[src/rtl/pr_bus_arbiter.sv]
// pr_bus_arbiter
//   Two-master arbiter and sequencer for the processor-side device bus
//   (PrAddr/BE/PrWD/PrRD) that feeds the device bridge. Master 0 is the CPU
//   data port and master 1 is a DMA/debug master. One master owns the bus at a
//   time. Each access holds the bus for WAIT_CYCLES cycles, captures read data
//   and returns a one-cycle ack to the owner.
//
//   Build option: define ARB_CPU_PRIORITY_EN for fixed priority (m0 always
//   wins). Without it, arbitration is round-robin.
//
//   Parameter:
//     WAIT_CYCLES  bus cycles per access, 1..15. A value of 0 behaves as 1.
//
//   Ports:
//     clk, rst                   clock (rising edge), synchronous active-high reset
//     mN_req/we/addr/be/wd       master N request and its fields, held until mN_ack
//     mN_rd, mN_ack              master N read data and completion pulse
//     PrAddr, BE, PrWD           bus address, byte enables (0 = read/idle), write data
//     PrRD                       bus read data from the bridge
//     grant                      one-hot bus owner (bit0 = m0, bit1 = m1), 00 = idle
//     busy                       high while an access is in ACCESS or DONE
module pr_bus_arbiter #(
    parameter int WAIT_CYCLES = 1
) (
    input  logic        clk,
    input  logic        rst,
    input  logic        m0_req,
    input  logic        m0_we,
    input  logic [29:0] m0_addr,
    input  logic [3:0]  m0_be,
    input  logic [31:0] m0_wd,
    output logic [31:0] m0_rd,
    output logic        m0_ack,
    input  logic        m1_req,
    input  logic        m1_we,
    input  logic [29:0] m1_addr,
    input  logic [3:0]  m1_be,
    input  logic [31:0] m1_wd,
    output logic [31:0] m1_rd,
    output logic        m1_ack,
    output logic [29:0] PrAddr,
    output logic [3:0]  BE,
    output logic [31:0] PrWD,
    input  logic [31:0] PrRD,
    output logic [1:0]  grant,
    output logic        busy
);

    typedef enum logic [1:0] {
        IDLE   = 2'd0,
        ACCESS = 2'd1,
        DONE   = 2'd2
    } state_t;

    // The access counter is 4 bits wide, so the cycle count is clamped to 1..15.
    localparam int         WC_EFF   = (WAIT_CYCLES < 1)  ? 1  :
                                      (WAIT_CYCLES > 15) ? 15 : WAIT_CYCLES;
    localparam logic [3:0] CNT_LOAD = 4'(WC_EFF - 1);

    state_t      state_q;
    logic [3:0]  cnt_q;
    logic        last_m1_q;     // 1: master 1 owned the bus most recently
    logic        we_q;
    logic [29:0] pr_addr_q;
    logic [3:0]  be_q;
    logic [31:0] pr_wd_q;
    logic [1:0]  grant_q;
    logic        busy_q;
    logic [31:0] m0_rd_q, m1_rd_q;
    logic        m0_ack_q, m1_ack_q;

    // Winner selection. This value is used only when a request is sampled in IDLE.
    logic        any_req_d;
    logic        win_m1_d;
    logic        sel_we_d;
    logic [29:0] sel_addr_d;
    logic [3:0]  sel_be_d;
    logic [31:0] sel_wd_d;

    assign any_req_d = m0_req | m1_req;
`ifdef ARB_CPU_PRIORITY_EN
    assign win_m1_d  = m1_req & ~m0_req;
`else
    // On a tie, grant the master that did not own the bus last.
    assign win_m1_d  = m1_req & (~m0_req | ~last_m1_q);
`endif
    assign sel_we_d   = win_m1_d ? m1_we   : m0_we;
    assign sel_addr_d = win_m1_d ? m1_addr : m0_addr;
    assign sel_be_d   = win_m1_d ? m1_be   : m0_be;
    assign sel_wd_d   = win_m1_d ? m1_wd   : m0_wd;

    // NOTE: every register here uses non-blocking assignment. All state then
    // updates from the same pre-edge values, and the block order does not matter.
    always_ff @(posedge clk) begin
        if (rst) begin
            state_q   <= IDLE;
            cnt_q     <= 4'd0;
            last_m1_q <= 1'b1;      // m0 wins the first tie after reset
            we_q      <= 1'b0;
            pr_addr_q <= '0;
            be_q      <= 4'd0;
            pr_wd_q   <= '0;
            grant_q   <= 2'b00;
            busy_q    <= 1'b0;
            // NOTE: the read-data registers are reset as well, so a reset in
            // mid-access cannot leave stale data visible to either master.
            m0_rd_q   <= '0;
            m1_rd_q   <= '0;
            m0_ack_q  <= 1'b0;
            m1_ack_q  <= 1'b0;
        end else begin
            case (state_q)
                IDLE: begin
                    if (any_req_d) begin
                        pr_addr_q <= sel_addr_d;
                        pr_wd_q   <= sel_wd_d;
                        we_q      <= sel_we_d;
                        // The bridge write-enables from BE, so it is driven only
                        // in the first ACCESS cycle of a write.
                        be_q      <= sel_we_d ? sel_be_d : 4'd0;
                        grant_q   <= win_m1_d ? 2'b10 : 2'b01;
                        last_m1_q <= win_m1_d;
                        cnt_q     <= CNT_LOAD;
                        busy_q    <= 1'b1;
                        state_q   <= ACCESS;
                    end
                end
                ACCESS: begin
                    be_q <= 4'd0;
                    if (cnt_q == 4'd0) begin
                        if (!we_q) begin
                            if (grant_q[1]) m1_rd_q <= PrRD;
                            else            m0_rd_q <= PrRD;
                        end
                        m0_ack_q <= grant_q[0];
                        m1_ack_q <= grant_q[1];
                        state_q  <= DONE;
                    end else begin
                        cnt_q <= cnt_q - 4'd1;
                    end
                end
                DONE: begin
                    m0_ack_q  <= 1'b0;
                    m1_ack_q  <= 1'b0;
                    grant_q   <= 2'b00;
                    busy_q    <= 1'b0;
                    we_q      <= 1'b0;
                    pr_addr_q <= '0;
                    pr_wd_q   <= '0;
                    state_q   <= IDLE;
                end
                default: state_q <= IDLE;
            endcase
        end
    end

    assign PrAddr = pr_addr_q;
    assign BE     = be_q;
    assign PrWD   = pr_wd_q;
    assign grant  = grant_q;
    assign busy   = busy_q;
    assign m0_rd  = m0_rd_q;
    assign m1_rd  = m1_rd_q;
    assign m0_ack = m0_ack_q;
    assign m1_ack = m1_ack_q;

endmodule

[config.mk]
export PLATFORM = asap7
export DESIGN_NAME = pr_bus_arbiter
export DESIGN_NICKNAME = d
export VERILOG_FILES = /design/src/rtl/pr_bus_arbiter.sv
export SDC_FILE = /design/constraint.sdc
export NUM_CORES = 1
export LEC_CHECK = 0
export ABC_AREA = 0
export ABC_CLOCK_PERIOD_IN_PS = 694
export BUFFER_PORTS_ARGS = -buffer_cell BUFx2_ASAP7_75t_R
export CELL_PAD_IN_SITES_DETAIL_PLACEMENT = 1
export CELL_PAD_IN_SITES_GLOBAL_PLACEMENT = 1
export CORE_MARGIN = 1
export CORE_UTILIZATION = 41
export CORNER = TC
export CTS_BUF_LIST = BUFx8_ASAP7_75t_R
export CTS_CLUSTER_DIAMETER = 15
export DETAILED_ROUTE_END_ITERATION = 16
export PLACE_DENSITY = 0.87
export REMOVE_ABC_BUFFERS = 1
export SYNTH_ARGS = -nofsm -noshare
export SYNTH_HDL_FRONTEND = slang
export SYNTH_SLANG_ARGS = --single-unit
[constraint.sdc]
# times in ps, capacitances in fF
create_clock -name clk -period 694 [get_ports clk]
set_clock_uncertainty 5 [all_clocks]
set_input_delay 104.1 -clock clk [delete_from_list [all_inputs] [get_ports clk]]
set_output_delay 104.1 -clock clk [all_outputs]
set_load 10 [all_outputs]
==> impl_summary.md, run 1 <==
Setup path
The setup check on the worst reg-to-reg path leaves a slack of between 300 and 400 ps. STA classifies the critical path endpoint as a flop. STA classifies the critical path startpoint as a flop.

In this run the worst path has a maximum fanout of 64. Data arrives at the worst endpoint at 423 ps. The worst setup path is of the reg2reg kind. At the worst endpoint, the required time is 738 ps.

Timing
Dividing the final minimum period by the clock period gives 0.547. The slew of the pin with the lowest slew margin is roughly 210 ps. The setup TNS after final layout is 0 ps. The number of pins exceeding their max-slew limit in the final report was 0. Based on the critical path, the design can be clocked at up to 2640 MHz. The number of failing hold endpoints at the final stage was 0. Setup repair after global routing left no endpoint under its margin. The worst path needs 379 ps of the cycle, external delays included. The final setup violation count is 0. The worst pin sits at a relative slew slack of 0.355.

Logic synthesis
The count of different cell masters after synthesis is 25. By count the netlist is led by 143 x DFFHQNx1_ASAP7_75t_R, 143 x INVx1_ASAP7_75t_R, 115 x NAND2x1_ASAP7_75t_R. The warning count from the yosys run is 1. By area the synthesized netlist is led by DFFHQNx1_ASAP7_75t_R 43%, OA211x2_ASAP7_75t_R 14%, NAND2x1_ASAP7_75t_R 10%. The average instance in the mapped netlist occupies approximately 0.13 sq um. Of the synthesized area, sequential elements account for 0.434. The flip-flop cell with the highest count after synthesis is DFFHQNx1_ASAP7_75t_R. The area share of the largest cell type after synthesis is 0.434. After synthesis the netlist holds a flip-flop and latch count of about 140. DFFHQNx1_ASAP7_75t_R takes more of the synthesized area than any other cell. The mapped netlist covers 96.1 sq um. Of all flip-flops after synthesis, the portion carrying an async set or reset was 0. Synthesis handed over a netlist of about 760 instances.

Power and ir drop
Overall power consumption after layout is estimated at 0.000776 W. The cell leakage power is 108 nW. The power per unit of standard cell area is 6390 nW/um^2. The worst-case IR drop observed on VDD is 0.00156 V.

Clock network
TritonCTS built the clock tree. The number of cells upsized or downsized after cts is 0. Once the clock tree was built, the setup fixing pass inserted 0 buffers. After clock tree synthesis, the flow added hold-fix buffers numbering 0.

The clock-pin slew of the registers on the worst-case setup and hold paths is about 17 ps. No sink is reached through more buffers than the 2 on the longest clock path. CTS placed an instance of BUFx8_ASAP7_75t_R at the clock tree root. CTS saw 143 sinks. The number of H-tree levels is 4.

In this run, CTS created clock tree buffers numbering 17. Clock latency on the worst-skew pair, taken at its later pin, is 62 ps.

Route
The detailed router finished its first iteration with 185 violations. The routed layout has 7675 vias. In this run the remaining antenna-violating nets after routing total 0.

Dividing the detail-routed via count by the number of cells gives 6.63. The final wirelength is roughly 2.5 mm. The number of detailed-routing iterations run before antenna repair is 3. In the routed design, unresolved DRC markers number 0. The per-cell routed wire length is 2.13 um.

Global routing
The global-route wire length before repair is between 3 and 4 mm. Global routing finished with a remaining overflow of 0. Entering global routing, the biggest net connects 88 pins.

For this run, the total global-route usage over all layers was measured as 0.0985. The via count of the first global-routing pass is between 7000 and 8000.

Cells and area
The number of antenna diodes in the final layout is 0. Of the cells placed in the final design, the portion with a size suffix greater than 1 is 0.536. The filler cells instantiated in the layout total 1704.

The final net count is 1203. The post-synthesis to final-layout area growth is 26.4%. The multi-input combinational cells in the finished layout cover a total of 42.2 sq um. Once layout is complete, the utilization of the core stands at 0.527. Across the whole layout, storage elements account for 41.7 sq um.

Status
The flow ran to the end, and the final reports show no timing, DRC or antenna violations.

Job
Max-cap violations in this run came to 0.

Floorplan
The die span in y is approximately 17 um. The effective utilization at floorplan is 0.417. The I/O pin count is between 300 and 400. The number of rows in the core area is 56. The die covers between 200 and 300 sq um. In this run the standard cell core region covers 230 sq um. Measured along the x axis, the die boundary spans 17.3 um.

Placed design
After legalization and detailed placement, the total HPWL measured 1.83 mm. The final weighted congestion in routability-driven placement is 0.557. The number of port buffers is 304.

Min path
The worst hold path belongs to the class reg2reg.
-- registers in the layout (all words and copies together) (netlist names), 2 cells and up --
signal / flops
m0_rd: 32
BE: 4
state_q: 2
cnt_q: 4
m1_rd: 32
grant: 2
PrAddr: 30
PrWD: 32
-- area by class of cell --
cell class,count,area share
Clock inverter,13,0.0143
Sequential cell,143,0.343
Timing Repair Buffer,312,0.189
Tap cell,112,0.0269
Clock buffer,19,0.0274
Inverter,144,0.0523
Multi-Input combinational cell,415,0.347
-- cell usage in the layout (no fill, tap or decap), types with 15 or more instances in the layout --
cell type	instances
BUFx2_ASAP7_75t_R	304
DFFHQNx1_ASAP7_75t_R	143
INVx1_ASAP7_75t_R	143
NAND2x1_ASAP7_75t_R	115
OA211x2_ASAP7_75t_R	113
AO21x1_ASAP7_75t_R	56
OA21x2_ASAP7_75t_R	52
AND2x2_ASAP7_75t_R	28
BUFx8_ASAP7_75t_R	19
AO222x2_ASAP7_75t_R	15
-- stage by stage --
stage | hold WS, ps | instances | worst slack [ps] | instance area, sq um
3_5_place_dp | 66.6 | 1126 | 284 | 116
2_1_floorplan | 61.0 | 702 | 119 | 90.2
5_1_grt | 63.2 | 1158 | 297 | 121
4_1_cts | 66.3 | 1158 | 325 | 121
3_3_place_gp | 65.3 | 1126 | 286 | 116
6_report | 66.6 | 1158 | 315 | 121
-- power breakdown --
part	total (W)	leakage, nW	switching (W)	internal, W
clock	0.000207	6.14	0.000103	0.000104
sequential	0.000303	32.0	0.0000178	0.000285
combinational	0.000266	70.2	0.000166	0.0000993
-- worst paths after layout --
path,start,end,depth (start not counted)
max,state_q[1],m0_rd[2],6
min,cnt_q[3],cnt_q[3],2
max reg2reg,state_q[1],m0_rd[2],6
min reg2reg,cnt_q[3],cnt_q[3],2
-- critical path, cell delays in order (launching register included) --
cell	delay (ps)
DFFHQNx1_ASAP7_75t_R	87
INVx4_ASAP7_75t_R	18
OR5x2_ASAP7_75t_R	62
OR3x1_ASAP7_75t_R	32
BUFx3_ASAP7_75t_R	69
NAND2x1_ASAP7_75t_R	32
OA211x2_ASAP7_75t_R	32
-- kinds of logic after synthesis --
| logic type | Yosys count | synth area share |
|---|---|---|
| buffers and inverters | 205 | 0.127 |
| flip-flops | 143 | 0.434 |
| AND/OR/NAND/NOR | 169 | 0.155 |
| AO/OA/AOI/OAI | 246 | 0.283 |
-- metal layers --
| layer | global-route usage | vias to the layer above | wire length [um] |
|---|---|---|---|
| M5 | 0.0317 | 0 | 109 |
| M4 | 0.0697 | 133 | 376 |
| M2 | 0.217 | 3943 | 954 |
| M7 | 0 | - | 0 |
| M3 | 0.171 | 528 | 1020 |
| M6 | 0 | 0 | 0 |
| M1 | - | 3071 | - |
Power figures use the tool's default switching activity.
==> run 2: changes to the inputs <==
ABC_CLOCK_PERIOD_IN_PS = 356   (was 694)
CORE_UTILIZATION = 38   (was 41)
PLACE_DENSITY = 0.82   (was 0.87)
clock period = 356 ps   (was 694 ps; I/O delays follow)
==> run 2 against run 1 <==
Compared with the run above: sequential power increased by 95%; final cell count increased by 0.69%; fmax increased by 15%; global-route usage decreased by 0.45 points; flip-flop and latch count unchanged; critical path type unchanged.
==> impl_summary.md, run 2 (synthesis gave the netlist of run 1 again) <==
Setup path
The type of element launching the critical path was a flop (unchanged). The delay contributed by the slowest stage of the critical path came to 70 ps (was 87 ps). The category of cells accounting for the largest share of critical-path delay is simple AND/OR/NAND/NOR gates (unchanged). The kind of critical path is reg2reg (unchanged). The critical path arrival is 373 ps (was 423 ps). List of cells traversed by the critical path: NAND2x1 -> OR5x2 -> OR3x1 -> BUFx10 -> NAND2x1 -> OA211x2 (was INVx4 -> OR5x2 -> OR3x1 -> BUFx3 -> NAND2x1 -> OA211x2).

The start point of the critical path is cnt_q[0] (was state_q[1]). The required time of the critical path is 399 ps (was 738 ps). The maximum fanout count along the critical path is 64 (unchanged). The cell repeated most along the worst path is NAND2x1_ASAP7_75t_R.

The count of buffer and inverter cells on the critical path is 1 (was 2). The reg-to-reg startpoint is cnt_q[0] (was state_q[1]). The master of the slowest instance on the critical path is DFFHQNx1_ASAP7_75t_R (unchanged). The sort of element at the end of the critical path was a flop (unchanged).

Placed design
The instance area at placement was 117 sq um (was 116 sq um). The number of port buffers was 304 (unchanged). The final weighted congestion in routability-driven placement is 0.564 (was 0.557). The detailed placement HPWL is 1.89 mm (was 1.83 mm).

Timing
The number of failing hold endpoints at the final stage is 0 (unchanged). The post-layout minimum cycle time is 330 ps (was 379 ps). The upper clock frequency limit was 3030 MHz (was 2640 MHz). The final setup violation count was 0 (unchanged).

The setup TNS after final layout is 0 ps (unchanged). The number of pins exceeding their max-slew limit in the final report is 0 (unchanged). Unrepaired setup endpoints after global routing: no (unchanged).

The remaining max-slew budget at the tightest pin came to 0.554 (was 0.355). The share of the clock period used by the worst path after layout is 0.928 (was 0.547). The slew of the pin with the lowest slew margin is 143 ps (was 206 ps).

Clock network
The number of cells upsized or downsized after cts was 0 (unchanged). The count of buffers added by post-CTS timing repair for setup was 0 (unchanged). The later-pin clock latency in the skew report was 62 ps (about the same). The clock-pin slew of the registers on the worst-case setup and hold paths is 18 ps (was 17 ps).

The number of buffers inserted during clock tree synthesis is 17 (unchanged). The number of clock sinks seen by CTS is 143 (unchanged). The clock tree from TritonCTS is built (unchanged). The number of buffers added to fix hold violations after cts is 0 (unchanged).

The clock tree buffer depth was 2 (unchanged). The number of H-tree levels is 4 (unchanged). The clock tree root buffer cell was BUFx8_ASAP7_75t_R (unchanged).

Global routing
The pin count of the biggest net entering global routing was 102 (was 88). The global-route wire length before repair was 3.90 mm (was 3.83 mm). The via count of the first global-routing pass is 7571 (was 7528). The total routing resource utilization after global routing is 0.0940 (was 0.0985).

The total global routing overflow was 0 (unchanged).

Floorplan
The effective utilization at floorplan is 0.388 (was 0.417). The total die area is 320 sq um (was 300 sq um). The die span in y is 17.9 um (was 17.3 um).

The width of the die is 17.9 um (was 17.3 um). The I/O pin count is 305 (unchanged). The number of rows in the core area came to 58 (was 56).

The core footprint is 248 sq um (was 230 sq um).

Route
The final wirelength was 2.54 mm (was 2.46 mm). The number of vias per cell is 6.56 (was 6.63). The detailed-routed wire length on M4 is 367 um (was 376 um).

The detailed-routing wirelength on M2 is 1.01 mm (was 954 um). The DRC violation count after routing is 0 (unchanged). The number of antenna-violating nets in the routed design was 0 (unchanged). The via count of the routed design came to 7651 (was 7675). The number of detailed-routing iterations run before antenna repair is 4 (was 3). The M3 routed wirelength came to 1.03 mm (was 1.02 mm). The count of routing violations after the opening detailed-route iteration was 218 (was 185). The per-cell routed wire length is 2.17 um (was 2.13 um).

Cells and area
The final net count is 1207 (was 1203). The finished layout cell area was 122 sq um (was 121 sq um). The number of antenna diodes is 0 (unchanged). The fraction of layout instances using a drive strength above 1 is 0.537 (was 0.536). The final standard cell utilization of the core is 0.492 (was 0.527).

The most common library cell in the layout ignoring fill and taps is BUFx2_ASAP7_75t_R (unchanged). Most frequent cells in the layout: 304 x BUFx2_ASAP7_75t_R, 144 x INVx1_ASAP7_75t_R, 143 x DFFHQNx1_ASAP7_75t_R, 115 x NAND2x1_ASAP7_75t_R, 113 x OA211x2_ASAP7_75t_R (was 304 x BUFx2_ASAP7_75t_R, 143 x DFFHQNx1_ASAP7_75t_R, 143 x INVx1_ASAP7_75t_R, 115 x NAND2x1_ASAP7_75t_R, 113 x OA211x2_ASAP7_75t_R). The post-synthesis to final-layout area growth is 26.9% (was 26.4%).

Power and ir drop
The sum of internal, switching and leakage power was 0.00149 W (was 0.000776 W). The maximum ir drop on the vdd rail was 0.00491 V (was 0.00156 V). The power per unit of standard cell area is 12300 nW/um^2 (was 6390 nW/um^2).

The cell leakage power is 109 nW (was 108 nW).

Min path
The kind of path behind the tightest hold check is in2reg (was reg2reg). The worst hold path startpoint was PrRD[25] (was cnt_q[3]).

Status
Run status: completed (unchanged).

Job
The number of max-cap violations is 0 (unchanged).
[run 2: cell count changes in the layout (fill, tap and decap cells not counted)]
| cell | delta |
|---|---|
| BUFx6f_ASAP7_75t_R | +6 |
| INVx6_ASAP7_75t_R | -5 |
| INVx2_ASAP7_75t_R | +4 |
| INVx4_ASAP7_75t_R | +4 |
| BUFx3_ASAP7_75t_R | -3 |
| BUFx8_ASAP7_75t_R | -2 |
| CKINVDCx5p33_ASAP7_75t_R | +2 |
| CKINVDCx6p67_ASAP7_75t_R | -2 |
| INVx3_ASAP7_75t_R | -2 |
| BUFx10_ASAP7_75t_R | +1 |
| INVx1_ASAP7_75t_R | +1 |
[run 2: metal layers]
| layer | up-vias | track usage | part of all wire |
|---|---|---|---|
| M1 | 3079 | - | - |
| M2 | 3938 | 0.208 | 0.40 |
| M3 | 503 | 0.161 | 0.41 |
| M4 | 131 | 0.0667 | 0.14 |
| M5 | 0 | 0.0312 | 0.049 |
| M6 | 0 | 0 | 0 |
| M7 | - | 0 | 0 |
[run 2: final timing paths]
check               to  slack, ps  cells past startpoint
max reg2reg  m0_rd[14]         26                      6
min          m1_rd[25]         18                      2
min reg2reg   cnt_q[3]         64                      2
max          m0_rd[14]         26                      6
[run 2: cell type report]
class / count / area, sq um
Clock buffer: 17 / 2.97
Clock inverter: 15 / 1.57
Fill cell: 1775 / 126
Inverter: 144 / 6.36
Multi-Input combinational cell: 415 / 42.2
Sequential cell: 143 / 41.7
Tap cell: 116 / 3.38
Timing Repair Buffer: 316 / 23.7
[run 2: report_power, final]
part           internal, W  switching, W  leakage, nW  total [W]
clock             0.000179      0.000192         5.31   0.000371
combinational     0.000198      0.000332         71.8   0.000530
sequential        0.000558     0.0000346         32.0   0.000592
total             0.000934      0.000559          109    0.00149
[run 2: through the flow]
step / instances / worst slack, ps / hold slack (ps)
after global routing: 1166 / 21.5 / 13.6
after global placement: 1134 / 46.2 / 63.9
after CTS: 1166 / 42.0 / 16.3
after detailed placement: 1134 / 37.3 / 64.4
final: 1166 / 25.7 / 17.8
after floorplan: 702 / -219 / 45.6
